[src/rtl/nmea_zda_tx_if.sv]
// nmea_zda_tx_if: byte stream with valid/ready handshake.
// master drives the data and valid signals; slave drives ready.
interface nmea_zda_tx_if #(
  parameter int unsigned B = 8
);
  logic [B-1:0] out_data;
  logic         out_valid;
  logic         out_ready;

  modport master (output out_data, output out_valid, input out_ready);
  modport slave  (input out_data, input out_valid, output out_ready);
endinterface

[src/rtl/nmea_zda_tx.sv]
// nmea_zda_tx: serializes one NMEA ZDA sentence from BCD time/date fields
// onto a valid/ready byte stream.
// Define NMEA_ZDA_TX_CHECKSUM_EN to append the "*HH" XOR checksum
// (38 bytes). Without it the sentence ends "00\r\n" (35 bytes).
module nmea_zda_tx #(
  parameter int unsigned B      = 8,
  parameter logic [15:0] TALKER = "GP"
) (
  input  logic          clock,
  input  logic          reset_n,
  input  logic          restart,
  input  logic          start,
  input  logic [7:0]    hour,
  input  logic [7:0]    minute,
  input  logic [7:0]    second,
  input  logic [7:0]    centi,
  input  logic [7:0]    day,
  input  logic [7:0]    month,
  input  logic [15:0]   year,
  nmea_zda_tx_if.master tx,
  output logic          busy,
  output logic          done
);

  typedef enum logic [1:0] {IDLE, SEND, DONE} state_t;

`ifdef NMEA_ZDA_TX_CHECKSUM_EN
  localparam logic [5:0] LAST = 6'd37;
`else
  localparam logic [5:0] LAST = 6'd34;
`endif

  state_t      state, state_next;
  logic [5:0]  idx, idx_next;
  logic [7:0]  data_q, data_next;
  logic        load, xfer;
  logic [7:0]  hour_q, minute_q, second_q, centi_q, day_q, month_q;
  logic [15:0] year_q;
`ifdef NMEA_ZDA_TX_CHECKSUM_EN
  logic [7:0]  cks, cks_next;

  function automatic logic [7:0] hexc(input logic [3:0] n);
    return (n > 4'd9) ? 8'h37 + {4'h0, n} : 8'h30 + {4'h0, n};
  endfunction
`endif

  function automatic logic [7:0] dig(input logic [3:0] n);
    return 8'h30 + {4'h0, n};
  endfunction

  assign xfer         = tx.out_valid && tx.out_ready;
  assign tx.out_valid = (state == SEND);
  assign tx.out_data  = B'(data_q);
  assign busy         = (state == SEND);
  assign done         = (state == DONE);

  // Next state, byte index and running checksum; restart overrides everything.
  always_comb begin
    state_next = state;
    idx_next   = idx;
    load       = 1'b0;
`ifdef NMEA_ZDA_TX_CHECKSUM_EN
    cks_next   = cks;
`endif
    if (restart) begin
      state_next = IDLE;
      idx_next   = '0;
`ifdef NMEA_ZDA_TX_CHECKSUM_EN
      cks_next   = '0;
`endif
    end else begin
      case (state)
        IDLE: if (start) begin
          state_next = SEND;
          idx_next   = '0;
          load       = 1'b1;
`ifdef NMEA_ZDA_TX_CHECKSUM_EN
          cks_next   = '0;
`endif
        end
        SEND: if (xfer) begin
`ifdef NMEA_ZDA_TX_CHECKSUM_EN
          // Covers the talker ID through the byte just before '*'.
          if (idx != 6'd0 && idx < 6'd33) cks_next = cks ^ data_q;
`endif
          if (idx == LAST) begin
            state_next = DONE;
            idx_next   = '0;
          end else begin
            idx_next = idx + 6'd1;
          end
        end
        DONE:    state_next = IDLE;
        default: state_next = IDLE;
      endcase
    end
  end

  // Character presented for the index the sentence moves to; looking at the
  // next index keeps out_data registered with no path from out_ready.
  always_comb begin
    data_next = 8'h00;
    if (state_next == SEND) begin
      case (idx_next)
        6'd0:  data_next = "$";
        6'd1:  data_next = TALKER[15:8];
        6'd2:  data_next = TALKER[7:0];
        6'd3:  data_next = "Z";
        6'd4:  data_next = "D";
        6'd5:  data_next = "A";
        6'd6, 6'd16, 6'd19, 6'd22, 6'd27, 6'd30: data_next = ",";
        6'd7:  data_next = dig(hour_q[7:4]);
        6'd8:  data_next = dig(hour_q[3:0]);
        6'd9:  data_next = dig(minute_q[7:4]);
        6'd10: data_next = dig(minute_q[3:0]);
        6'd11: data_next = dig(second_q[7:4]);
        6'd12: data_next = dig(second_q[3:0]);
        6'd13: data_next = ".";
        6'd14: data_next = dig(centi_q[7:4]);
        6'd15: data_next = dig(centi_q[3:0]);
        6'd17: data_next = dig(day_q[7:4]);
        6'd18: data_next = dig(day_q[3:0]);
        6'd20: data_next = dig(month_q[7:4]);
        6'd21: data_next = dig(month_q[3:0]);
        6'd23: data_next = dig(year_q[15:12]);
        6'd24: data_next = dig(year_q[11:8]);
        6'd25: data_next = dig(year_q[7:4]);
        6'd26: data_next = dig(year_q[3:0]);
        6'd28, 6'd29, 6'd31, 6'd32: data_next = "0";
`ifdef NMEA_ZDA_TX_CHECKSUM_EN
        6'd33: data_next = "*";
        6'd34: data_next = hexc(cks_next[7:4]);
        6'd35: data_next = hexc(cks_next[3:0]);
        6'd36: data_next = 8'h0D;
        6'd37: data_next = 8'h0A;
`else
        6'd33: data_next = 8'h0D;
        6'd34: data_next = 8'h0A;
`endif
        default: data_next = 8'h00;
      endcase
    end
  end

  // State, index, output byte and checksum registers.
  always_ff @(posedge clock or negedge reset_n) begin
    if (!reset_n) begin
      state  <= IDLE;
      idx    <= '0;
      data_q <= '0;
`ifdef NMEA_ZDA_TX_CHECKSUM_EN
      cks    <= '0;
`endif
    end else begin
      state  <= state_next;
      idx    <= idx_next;
      data_q <= data_next;
`ifdef NMEA_ZDA_TX_CHECKSUM_EN
      cks    <= cks_next;
`endif
    end
  end

  // Shadow copies of the fields, captured only when a sentence is accepted.
  always_ff @(posedge clock or negedge reset_n) begin
    if (!reset_n) begin
      hour_q   <= '0;
      minute_q <= '0;
      second_q <= '0;
      centi_q  <= '0;
      day_q    <= '0;
      month_q  <= '0;
      year_q   <= '0;
    end else if (load) begin
      hour_q   <= hour;
      minute_q <= minute;
      second_q <= second;
      centi_q  <= centi;
      day_q    <= day;
      month_q  <= month;
      year_q   <= year;
    end
  end

endmodule

[src/flat_wrapper.sv]
// flat-port wrapper written by rule: the top's interface ports become plain ports
module nmea_zda_tx_flat 
#(
  parameter int unsigned B      = 8,
  parameter logic [15:0] TALKER = "  "
)
  (clock, reset_n, restart, start, hour, minute, second, centi, day, month, year, busy, done, tx_out_data, tx_out_valid, tx_out_ready);
  nmea_zda_tx_if #(.B(B)) tx_i ();
  input  logic clock;
  input  logic reset_n;
  input  logic restart;
  input  logic start;
  input  logic [7:0] hour;
  input  logic [7:0] minute;
  input  logic [7:0] second;
  input  logic [7:0] centi;
  input  logic [7:0] day;
  input  logic [7:0] month;
  input  logic [15:0] year;
  output logic busy;
  output logic done;
  output wire logic [$bits(tx_i.out_data)-1:0] tx_out_data;
  output wire logic [$bits(tx_i.out_valid)-1:0] tx_out_valid;
  input wire logic [$bits(tx_i.out_ready)-1:0] tx_out_ready;
  assign tx_out_data = tx_i.out_data;
  assign tx_out_valid = tx_i.out_valid;
  assign tx_i.out_ready = tx_out_ready;
  nmea_zda_tx #(.B(B), .TALKER(TALKER)) u_core (.clock(clock), .reset_n(reset_n), .restart(restart), .start(start), .hour(hour), .minute(minute), .second(second), .centi(centi), .day(day), .month(month), .year(year), .tx(tx_i), .busy(busy), .done(done));
endmodule
[config.mk]
export PLATFORM = ihp-sg13g2
export DESIGN_NAME = nmea_zda_tx_flat
export DESIGN_NICKNAME = d
export VERILOG_FILES = /design/src/rtl/nmea_zda_tx_if.sv /design/src/rtl/nmea_zda_tx.sv /design/src/flat_wrapper.sv
export SDC_FILE = /design/constraint.sdc
export NUM_CORES = 1
export LEC_CHECK = 0
export ABC_CLOCK_PERIOD_IN_PS = 1660
export BUFFER_PORTS_ARGS = -buffer_cell sg13g2_buf_2
export CAP_MARGIN = 20
export CORE_UTILIZATION = 51
export CTS_CLUSTER_SIZE = 7
export DETAILED_ROUTE_END_ITERATION = 7
export PLACE_DENSITY = 0.86
export SLEW_MARGIN = 15
export SYNTH_ARGS = -nofsm -noshare
export SYNTH_HDL_FRONTEND = slang
export SYNTH_SLANG_ARGS = --single-unit
[constraint.sdc]
create_clock -name clock -period 1.66 [get_ports clock]
set_input_delay 0 -clock clock [delete_from_list [all_inputs] [get_ports clock]]
set_output_delay 0 -clock clock [all_outputs]
set_load 0.005 [all_outputs]
==> qor.csv, run 1 <==
stage,metric,value,unit
synth,number of unique standard cell types used by synthesis,38,
sta,pins over their fanout limit,1,
placement,Cells after DPL,571,
clocking,Sink Count,79,
detailed_routing,Routed WL,24500,um
layout,# diodes,0,
floorplan,die height,160,um
synth,Mapped Area,0.00795,mm^2
pwr,Tot Pwr,5.05,mW
grt,first-pass GRT wire length,32000,um
sta,Rel. slew slack,89.4,%
setup_path,Critical path buffers and inverters,3,
synth,"Seq/Total Area, Yosys",48.7,%
floorplan,Tapcells,0,
clocking,CTS tree,done,
detailed_routing,Initial DRC Count,683,
clocking,clock buffer depth,2,
setup_path,slowest CP cell,and4_1,
synth,Syn Area/Cell,18.2,um^2
clocking,H-tree levels,4,
setup_path,Crit path required time,1.87,ns
grt,GRT overflow,0,
setup_path,CP most frequent cell,a21oi_2,
grt,global-route usage over all layers,11.2,%
floorplan,Die ar.,0.0256,mm^2
grt,largest net degree at the start of global routing,17,
synth,Synth top area share,48.7,%
placement,Setup Slack @ Placement,-0.0771,ns
layout,Finished Core Util,74.3,%
sta,Worst-Margin Slew,0.265,ns
setup_path,CP Launch Type,flop,
synth,Syn. warnings,1,
placement,# port buffers,78,
synth,synthesized flop and latch total,79,
detailed_routing,"antenna viol nets, final",0,
clocking,cts bufs inserted,17,
pwr,Pwr per Cell Area,452,mW/mm^2
floorplan,Chip Width,160,um
synth,Post-Synthesis Cells,437,
sta,fin crit share,107,%
setup_path,worst-path maximum fanout,6,
job,# Max-Cap Violations,0,
sta,Layout Skew,0.00407,ns
setup_path,CP top delay family,simple AND/OR/NAND/NOR gates,
placement,Detail Placement HPWL,14500,um
sta,final critical-path setup slack,-0.118,ns
setup_path,Critical Path AT,1.99,ns
detailed_routing,residual DRC count,0,
layout,final design area excluding fillers,0.0112,mm^2
floorplan,Row Count,32,
detailed_routing,via-per-instance ratio,7.37,
setup_path,Worst setup EP type,flop,
grt,vias in the first global route,4507,
setup_path,crit path kind,reg2reg,
layout,final-stage net count,755,
clocking,later-pin clock latency in the skew report,0.34,ns
floorplan,Starting Density,52.9,%
synth,most area-consuming cells after synthesis,"dfrbpq_1 49%, mux2_1 16%, o21ai_1 3.5%, nand3_1 2.4%, nand2_1 2.3%",
synth,largest area contributor in the netlist,dfrbpq_1,
sta,Fmax,563,MHz
setup_path,CP peak stage delay,0.21,ns
sta,setup violators final,5,
layout,area delta synth->final,40.4,%
synth,ys flop type,dfrbpq_1,
sta,worst hold margin,0.0520,ns
setup_path,"Critical Path, Cell by Cell",or2_2 > buf_1 > o21ai_1 > a21oi_2 > nor2_2 > buf_2 > buf_8 > mux2_1 > a22oi_1 > and4_1 > a21oi_2,
detailed_routing,Pre-antenna DRT Iters,5,
clocking,clock root buffer,buf_4,
hold_path,Min-Delay Path Class,in2reg,
pwr,Lkg Pwr,366,nW
clocking,Worst-path clk slew,0.04,ns
pwr,peak supply drop,0.00608,V
detailed_routing,Avg WL per Cell,35.7,um
placement,placed inst area,0.00909,mm^2
sta,Max Slew Vio Count,0,
placement,GP Congestion,0.567,
outcome,status,"complete, but fails checks",
sta,minimum clock period,1.78,ns
detailed_routing,Vias,5046,
sta,RSZ-0062 raised after global routing,true,
setup_path,R2R setup slack,-0.12,ns
layout,"non-filler cells, final",685,
sta,Hold Fails Final Rpt,0,
floorplan,Ports,80,
floorplan,core region area,0.0150,mm^2
sta,Sum Neg Setup Slack,-0.462,ns
layout,Fill cells,529,
synth,Mapped Nets,506,
outcome,failing checks,"max-fanout violations, negative setup slack",
grt,initial antenna violation count,0,
layout,ratio of cells with drive above 1 in the final layout,27.7,%
-- power breakdown --
part	internal, mW	switching, mW
clock	0.728	0.486
sequential	2.99	0.154
combinational	0.422	0.273
-- cells in the final DEF (no fill, tap or decap), drive strengths merged --
master / n
xnor2: 2
and2: 11
a21oi: 20
nor4: 9
tielo: 1
mux2: 69
dfrbpq: 79
and4: 8
dlygate4sd3: 64
inv: 19
nand3: 21
or4: 1
a221oi: 11
nand2b: 7
nand3b: 1
nor2: 20
or2: 5
nand2: 25
a22oi: 13
nor2b: 8
o21ai: 31
nor3: 13
and3: 14
a21o: 7
buf: 217
nand4: 9
-- routing by layer --
layer,track usage (%),share of wire (%),wire (um)
Metal3,15.2,37,9000
Metal5,0.0960,0.94,229
Metal4,1.53,17,4210
Metal2,29.9,45,11000
-- what timing repair did --
| action | CTS | global route |
|---|---|---|
| hold endpoints to repair | 64 | 0 |
| hold buffers | 64 | 0 |
| resized for setup | 15 | 62 |
| setup endpoints to repair | 6 | 6 |
| pin swaps | 7 | 40 |
| setup buffers | 6 | 28 |
-- synthesized netlist by cell type (2+ instances only) --
library cell,count
dfrbpq_1,79
and3_1,12
a21oi_1,19
nand2b_1,6
nand3_1,21
and2_1,11
nor2b_1,8
nand4_1,9
nor3_1,11
and3_2,2
xnor2_1,2
and4_1,8
a221oi_1,11
inv_2,2
a22oi_1,13
or2_1,5
a21o_1,7
inv_1,14
buf_4,5
buf_2,6
nor3_2,2
nor2_1,19
buf_1,21
nand2_1,25
o21ai_1,31
mux2_1,69
nor4_1,8
-- flip-flops by register name, summed over array words and instances, names as in the netlist --
| register | count |
|---|---|
| u_core.state | 2 |
| u_core.month_q | 8 |
| u_core.hour_q | 8 |
| u_core.minute_q | 8 |
| u_core.idx | 6 |
| u_core.second_q | 8 |
| u_core.centi_q | 8 |
| u_core.year_q | 16 |
| u_core.tx.out_data | 7 |
| u_core.day_q | 8 |
-- kinds of logic after synthesis --
kind of cell | after synthesis | share of synthesized area [%]
mux | 69 | 15.7
other cells | 1 | 0.0913
compound gates | 82 | 10.8
flops | 79 | 48.7
xor+xnor | 2 | 0.365
simple gates | 152 | 18.5
buf+inv | 52 | 5.89
-- cell type report --
| cell class | count | area [um^2] | share of cell area [%] |
|---|---|---|---|
| clock buffers | 17 | 392 | 3.51 |
| clock inverters | 1 | 5.44 | 0.0487 |
| inverters | 18 | 123 | 1.10 |
| multi-input cells | 305 | 3760 | 33.7 |
| flip-flops and latches | 79 | 3880 | 34.7 |
| tie cells | 1 | 7.26 | 0.0650 |
| repair buffers | 264 | 3000 | 26.8 |
-- path summary, 6_finish.rpt --
check	startpoint	endpoint	depth (start not counted)
min in group asynchronous	reset_n	u_core.centi_q[5]$_DFFE_PN0P_	2
worst min register to register	u_core.year_q[1]$_DFFE_PN0P_	u_core.year_q[1]$_DFFE_PN0P_	1
worst max register to register	u_core.idx[3]$_DFF_PN0_	u_core.tx.out_data[1]$_DFF_PN0_	11
worst max-delay path	u_core.idx[3]$_DFF_PN0_	u_core.tx.out_data[1]$_DFF_PN0_	11
worst min-delay path	restart	u_core.state[1]$_DFF_PN0_	4
max in group asynchronous	reset_n	u_core.tx.out_data[2]$_DFF_PN0_	3
-- tightest hold or removal path: cells and delay by family --
| kind | cells | cell delay [ns] |
|---|---|---|
| and+or+nand+nor | 2 | 0.10 |
| buffers and inverters | 2 | 0.25 |
Power figures use the tool's default switching activity.
==> run 2: changes to the inputs <==
--- a/config.mk
+++ b/config.mk
@@ -11,6 +11,8 @@
 export CORE_UTILIZATION = 51
 export CTS_CLUSTER_SIZE = 7
 export DETAILED_ROUTE_END_ITERATION = 7
+export GPL_ROUTABILITY_DRIVEN = 0
+export MAX_ROUTING_LAYER = Metal4
 export PLACE_DENSITY = 0.86
 export SLEW_MARGIN = 15
 export SYNTH_ARGS = -nofsm -noshare
==> qor.csv, run 2 (synthesized netlist as in run 1, its figures left out) <==
stage,metric,value,unit
pwr,sequential share of power,62.1,%
setup_path,slowest CP cell,dfrbpq_2,
sta,Layout Skew,0.00626,ns
floorplan,Die ar.,0.0256,mm^2
placement,Detail Placement HPWL,14500,um
sta,Rel. slew slack,88.8,%
sta,Sum Neg Setup Slack,-0.707,ns
clocking,Sink Count,79,
detailed_routing,Avg WL per Cell,36.9,um
grt,global-route usage over all layers,15.6,%
floorplan,Starting Density,52.9,%
clocking,clock root buffer,buf_4,
sta,pins over their fanout limit,1,
layout,"non-filler cells, final",677,
setup_path,worst-path maximum fanout,7,
pwr,Pwr per Cell Area,460,mW/mm^2
detailed_routing,Pre-antenna DRT Iters,5,
sta,Max Slew Vio Count,0,
clocking,H-tree levels,4,
clocking,Worst-path clk slew,0.04,ns
layout,most flop-heavy register,u_core.year_q,
sta,final critical-path setup slack,-0.182,ns
layout,Fill cells,540,
detailed_routing,residual DRC count,0,
grt,largest net degree at the start of global routing,17,
grt,initial antenna violation count,0,
pwr,Lkg Pwr,370,nW
pwr,peak supply drop,0.00524,V
pwr,Sw Ratio,18.5,%
detailed_routing,Metal3 Wirelength,9440,um
layout,final-stage net count,747,
sta,Hold Fails Final Rpt,0,
clocking,cts bufs inserted,17,
layout,# diodes,0,
clocking,later-pin clock latency in the skew report,0.34,ns
outcome,status,"complete, but fails checks",
grt,first-pass GRT wire length,32200,um
hold_path,Min-Delay Path Class,in2async,
clocking,CTS tree,done,
detailed_routing,via-per-instance ratio,7.45,
clocking,clock buffer depth,2,
floorplan,Row Count,32,
layout,ratio of cells with drive above 1 in the final layout,27.2,%
pwr,Clk pwr share,24.2,%
detailed_routing,"antenna viol nets, final",0,
grt,GRT overflow,0,
layout,flip-flop count of the largest register after layout,16,
grt,vias in the first global route,4509,
pwr,Switch Pwr,0.940,mW
pwr,Comb power frac,13.7,%
outcome,failing checks,"max-fanout violations, negative setup slack",
floorplan,Tapcells,0,
detailed_routing,WL Metal2,11700,um
sta,Worst-Margin Slew,0.280,ns
placement,# port buffers,78,
sta,minimum clock period,1.84,ns
job,# Max-Cap Violations,0,
sta,fin crit share,111,%
placement,Cells after DPL,571,
setup_path,crit path kind,reg2reg,
floorplan,core region area,0.0150,mm^2
floorplan,Ports,80,
detailed_routing,length of routed Metal4 wiring,3850,um
setup_path,R2R setup slack,-0.18,ns
setup_path,Critical Path AT,2.05,ns
sta,Fmax,543,MHz
layout,area delta synth->final,38.5,%
floorplan,die height,160,um
setup_path,"Critical Path, Cell by Cell",buf_2 > and2_1 > and3_1 > nor3_2 > inv_2 > buf_2 > nor2_1 > nand2_1 > o21ai_1 > a221oi_1 > a21oi_1,
setup_path,CP peak stage delay,0.21,ns
setup_path,CP most frequent cell,buf_2,
detailed_routing,Routed WL,25000,um
floorplan,Chip Width,160,um
setup_path,CP Launch Type,flop,
layout,"commonest non-fill, non-tap cell in the layout",buf_2,
detailed_routing,Initial DRC Count,756,
detailed_routing,Vias,5043,
pwr,P_int,4.13,mW
setup_path,Worst setup EP type,flop,
layout,most frequent cells in the layout,"105 x buf_2, 74 x dfrbpq_1, 71 x buf_1",
setup_path,Crit path required time,1.87,ns
sta,setup violators final,6,
sta,RSZ-0062 raised after global routing,true,
-- run 2: cell count changes in the layout (fill, tap and decap cells not counted), sizes merged --
cell  before  now
buf      217  209
-- run 2: stage by stage --
stage / power, mW / setup slack [ns] / utilization [%] / instance area (um^2) / hold slack, ns
4_1_cts: 4.96 / 0.00230 / 70.8 / 10700 / 0.0212
5_1_grt: 5.21 / -0.322 / 73.3 / 11000 / 0.0524
6_report: 5.07 / -0.182 / 73.3 / 11000 / 0.0483
3_5_place_dp: 3.68 / -0.0771 / 60.5 / 9090 / 0.164
3_3_place_gp: 3.65 / -0.0272 / 60.5 / 9090 / 0.163
2_1_floorplan: 3.43 / 0.0130 / - / 7950 / 0.0956
-- run 2: layer usage --
metal | vias up | share of wire (%) | track usage (%)
Metal1 | 2127 | - | -
Metal2 | 2356 | 47 | 30.2
Metal3 | 560 | 38 | 15.2
Metal4 | 0 | 15 | 1.44
Metal5 | - | 0 | -
-- run 2: power by group through the flow --
stage                     Combinational [mW]  Clock (mW)  Sequential, mW
after floorplan                        0.349           0            3.08
after global placement                 0.505           0            3.14
after detailed placement               0.528           0            3.15
after CTS                              0.627        1.21            3.13
after global routing                   0.738        1.30            3.17
final                                  0.694        1.23            3.15
-- run 2: final timing paths --
kind | startpoint | to | cells past startpoint
max in group asynchronous | reset_n | u_core.tx.out_data[0]$_DFF_PN0_ | 3
hold / removal | reset_n | u_core.centi_q[5]$_DFFE_PN0P_ | 2
setup / recovery | u_core.state[0]$_DFF_PN0_ | u_core.tx.out_data[2]$_DFF_PN0_ | 11
setup reg to reg | u_core.state[0]$_DFF_PN0_ | u_core.tx.out_data[2]$_DFF_PN0_ | 11
min in group clock | restart | u_core.state[1]$_DFF_PN0_ | 4
hold reg to reg | u_core.year_q[9]$_DFFE_PN0P_ | u_core.year_q[9]$_DFFE_PN0P_ | 1
-- run 2: cell type report --
class	count	area [um^2]	share of cell area [%]
clock buffers	17	392	3.56
clock inverters	1	5.44	0.0494
inverters	18	122	1.10
multi-input cells	305	3750	34.0
flip-flops and latches	79	3880	35.2
tie cells	1	7.26	0.0659
repair buffers	256	2860	26.0
-- run 2: timing repair --
item	in CTS	in global routing
gates resized for setup	15	50
setup endpoints to repair	6	6
pin swaps	7	27
hold endpoints to repair	64	0
setup buffers	6	19
hold buffers	64	0
-- run 2: worst max-delay path: cells and delay by family (launching register included) --
family                 cells  cell delay (ns)
and+or+nand+nor            5             0.68
AOI/OAI and AO/OA          3             0.46
DFF                        1             0.21
buffers and inverters      3             0.37
==> run 3: changes to the inputs <==
--- a/config.mk
+++ b/config.mk
@@ -8,12 +8,12 @@
 export ABC_CLOCK_PERIOD_IN_PS = 1660
 export BUFFER_PORTS_ARGS = -buffer_cell sg13g2_buf_2
 export CAP_MARGIN = 20
-export CORE_UTILIZATION = 51
+export CORE_UTILIZATION = 45
 export CTS_CLUSTER_SIZE = 7
 export DETAILED_ROUTE_END_ITERATION = 7
 export GPL_ROUTABILITY_DRIVEN = 0
 export MAX_ROUTING_LAYER = Metal4
-export PLACE_DENSITY = 0.86
+export PLACE_DENSITY = 0.78
 export SLEW_MARGIN = 15
 export SYNTH_ARGS = -nofsm -noshare
 export SYNTH_HDL_FRONTEND = slang
==> qor.csv, run 3 (synthesized netlist as in run 1, its figures left out) <==
stage,metric,value,unit
sta,Sum Neg Setup Slack,-0.236,ns
sta,Max Slew Vio Count,0,
floorplan,Row Count,34,
floorplan,die height,168,um
pwr,Lkg Pwr,476,nW
floorplan,Ports,80,
placement,placed inst area,0.00910,mm^2
setup_path,R2R setup slack,-0.11,ns
detailed_routing,Vias,4647,
floorplan,Die ar.,0.0282,mm^2
layout,Fill cells,758,
outcome,status,"complete, but fails checks",
detailed_routing,via-per-instance ratio,6.67,
layout,final design area excluding fillers,0.0111,mm^2
floorplan,Chip Width,168,um
setup_path,Critical path buffers and inverters,1,
clocking,CTS tree,done,
clocking,Sink Count,79,
floorplan,Tapcells,0,
setup_path,CP top delay family,compound AO/OA/AOI/OAI gates,
floorplan,core region area,0.0170,mm^2
setup_path,CP peak stage delay,0.23,ns
clocking,clock root buffer,buf_4,
detailed_routing,Routed WL,21400,um
grt,first-pass GRT wire length,30600,um
layout,flip-flop count of the largest register after layout,16,
sta,Fmax,565,MHz
clocking,later-pin clock latency in the skew report,0.34,ns
detailed_routing,"antenna viol nets, final",0,
setup_path,crit path kind,reg2reg,
detailed_routing,residual DRC count,0,
sta,final critical-path setup slack,-0.111,ns
grt,GRT overflow,0,
sta,setup violators final,4,
setup_path,Crit path required time,1.86,ns
sta,pins over their fanout limit,1,
clocking,Worst-path clk slew,0.04,ns
layout,# diodes,0,
placement,# port buffers,78,
sta,RSZ-0062 raised after global routing,true,
pwr,Pwr per Cell Area,451,mW/mm^2
detailed_routing,Avg WL per Cell,30.7,um
layout,most frequent cells in the layout,"105 x buf_2, 96 x buf_1, 74 x dfrbpq_1",
detailed_routing,Initial DRC Count,407,
sta,Rel. slew slack,89.0,%
clocking,clock buffer depth,2,
pwr,peak supply drop,0.0108,V
layout,area delta synth->final,39.8,%
clocking,H-tree levels,4,
job,# Max-Cap Violations,0,
hold_path,Min-Delay Path Class,in2reg,
placement,Detail Placement HPWL,14500,um
setup_path,Worst setup EP type,flop,
setup_path,worst-path maximum fanout,7,
layout,"commonest non-fill, non-tap cell in the layout",buf_2,
layout,ratio of cells with drive above 1 in the final layout,26.3,%
sta,Hold Fails Final Rpt,0,
layout,most flop-heavy register,u_core.year_q,
pwr,Tot Pwr,5.01,mW
layout,final-stage net count,767,
grt,initial antenna violation count,0,
setup_path,Critical Path AT,1.97,ns
sta,Layout Skew,0.00508,ns
clocking,cts bufs inserted,17,
sta,fin crit share,107,%
grt,largest net degree at the start of global routing,17,
detailed_routing,Pre-antenna DRT Iters,4,
sta,Worst-Margin Slew,0.277,ns
floorplan,Starting Density,46.7,%
placement,Setup Slack @ Placement,-0.0624,ns
grt,vias in the first global route,4459,
grt,global-route usage over all layers,13.4,%
sta,minimum clock period,1.77,ns
setup_path,CP Launch Type,flop,
outcome,failing checks,"max-fanout violations, negative setup slack",
setup_path,slowest CP cell,o21ai_1,
setup_path,"Critical Path, Cell by Cell",or2_1 > o21ai_1 > a21oi_2 > nor2_2 > inv_4 > a221oi_1 > o21ai_1 > a221oi_1 > a21oi_2,
==> run 3: through the flow <==
stage	hold slack (ns)	util [%]	cells
after floorplan	0.0956	-	437
after global placement	0.161	53.4	575
after detailed placement	0.172	53.4	575
after CTS	0.0149	62.9	666
after global routing	-0.00869	65.3	697
final	0.00284	65.3	697
==> run 3: cell type report <==
type	count	area [um^2]	area share (%)
Sequential cell	79	3880	34.9
Multi-Input combinational cell	305	3760	33.8
Timing Repair Buffer	276	2950	26.5
Clock buffer	17	392	3.53
Inverter	18	131	1.18
Tie cell	1	7.26	0.0653
Clock inverter	1	5.44	0.0490
==> run 3: metal layers <==
| metal | part of all wire [%] | up-vias | global-route usage [%] | wire (um) |
|---|---|---|---|---|
| Metal5 | 0 | - | - | 0 |
| Metal4 | 11 | 0 | 0.824 | 2250 |
| Metal3 | 41 | 344 | 14.3 | 8710 |
| Metal2 | 49 | 2141 | 24.8 | 10400 |
| Metal1 | - | 2162 | - | - |
==> run 3: worst register-to-register path, stage delays in order, from the launching register on <==
cell and delay, ns:
dfrbpq_2 0.21, or2_1 0.17, o21ai_1 0.23, a21oi_2 0.15, nor2_2 0.15, inv_4 0.07
a221oi_1 0.19, o21ai_1 0.12, a221oi_1 0.22, a21oi_2 0.13
==> run 3: path summary, 6_finish.rpt <==
path,start,to,cells after the start
worst max-delay path,u_core.idx[2]$_DFF_PN0_,u_core.tx.out_data[2]$_DFF_PN0_,9
worst min-delay path,restart,u_core.idx[0]$_DFF_PN0_,3
worst max register to register,u_core.idx[2]$_DFF_PN0_,u_core.tx.out_data[2]$_DFF_PN0_,9
worst min register to register,u_core.second_q[0]$_DFFE_PN0P_,u_core.second_q[0]$_DFFE_PN0P_,2
max in group asynchronous,reset_n,u_core.hour_q[2]$_DFFE_PN0P_,4
min in group asynchronous,reset_n,u_core.year_q[5]$_DFFE_PN0P_,2
==> run 3: what timing repair did <==
item / CTS / global route
gates resized for setup: 15 / 44
setup buffers: 8 / 32
hold buffers: 65 / 0
pin swaps: 5 / 36
endpoints found under the setup margin: 5 / 6
hold endpoints to repair: 65 / 0
==> run 3: power breakdown <==
part           internal [mW]  switching, mW  total, mW
clock network          0.728          0.487       1.22
logic                  0.407          0.253      0.659
registers               2.99          0.149       3.14
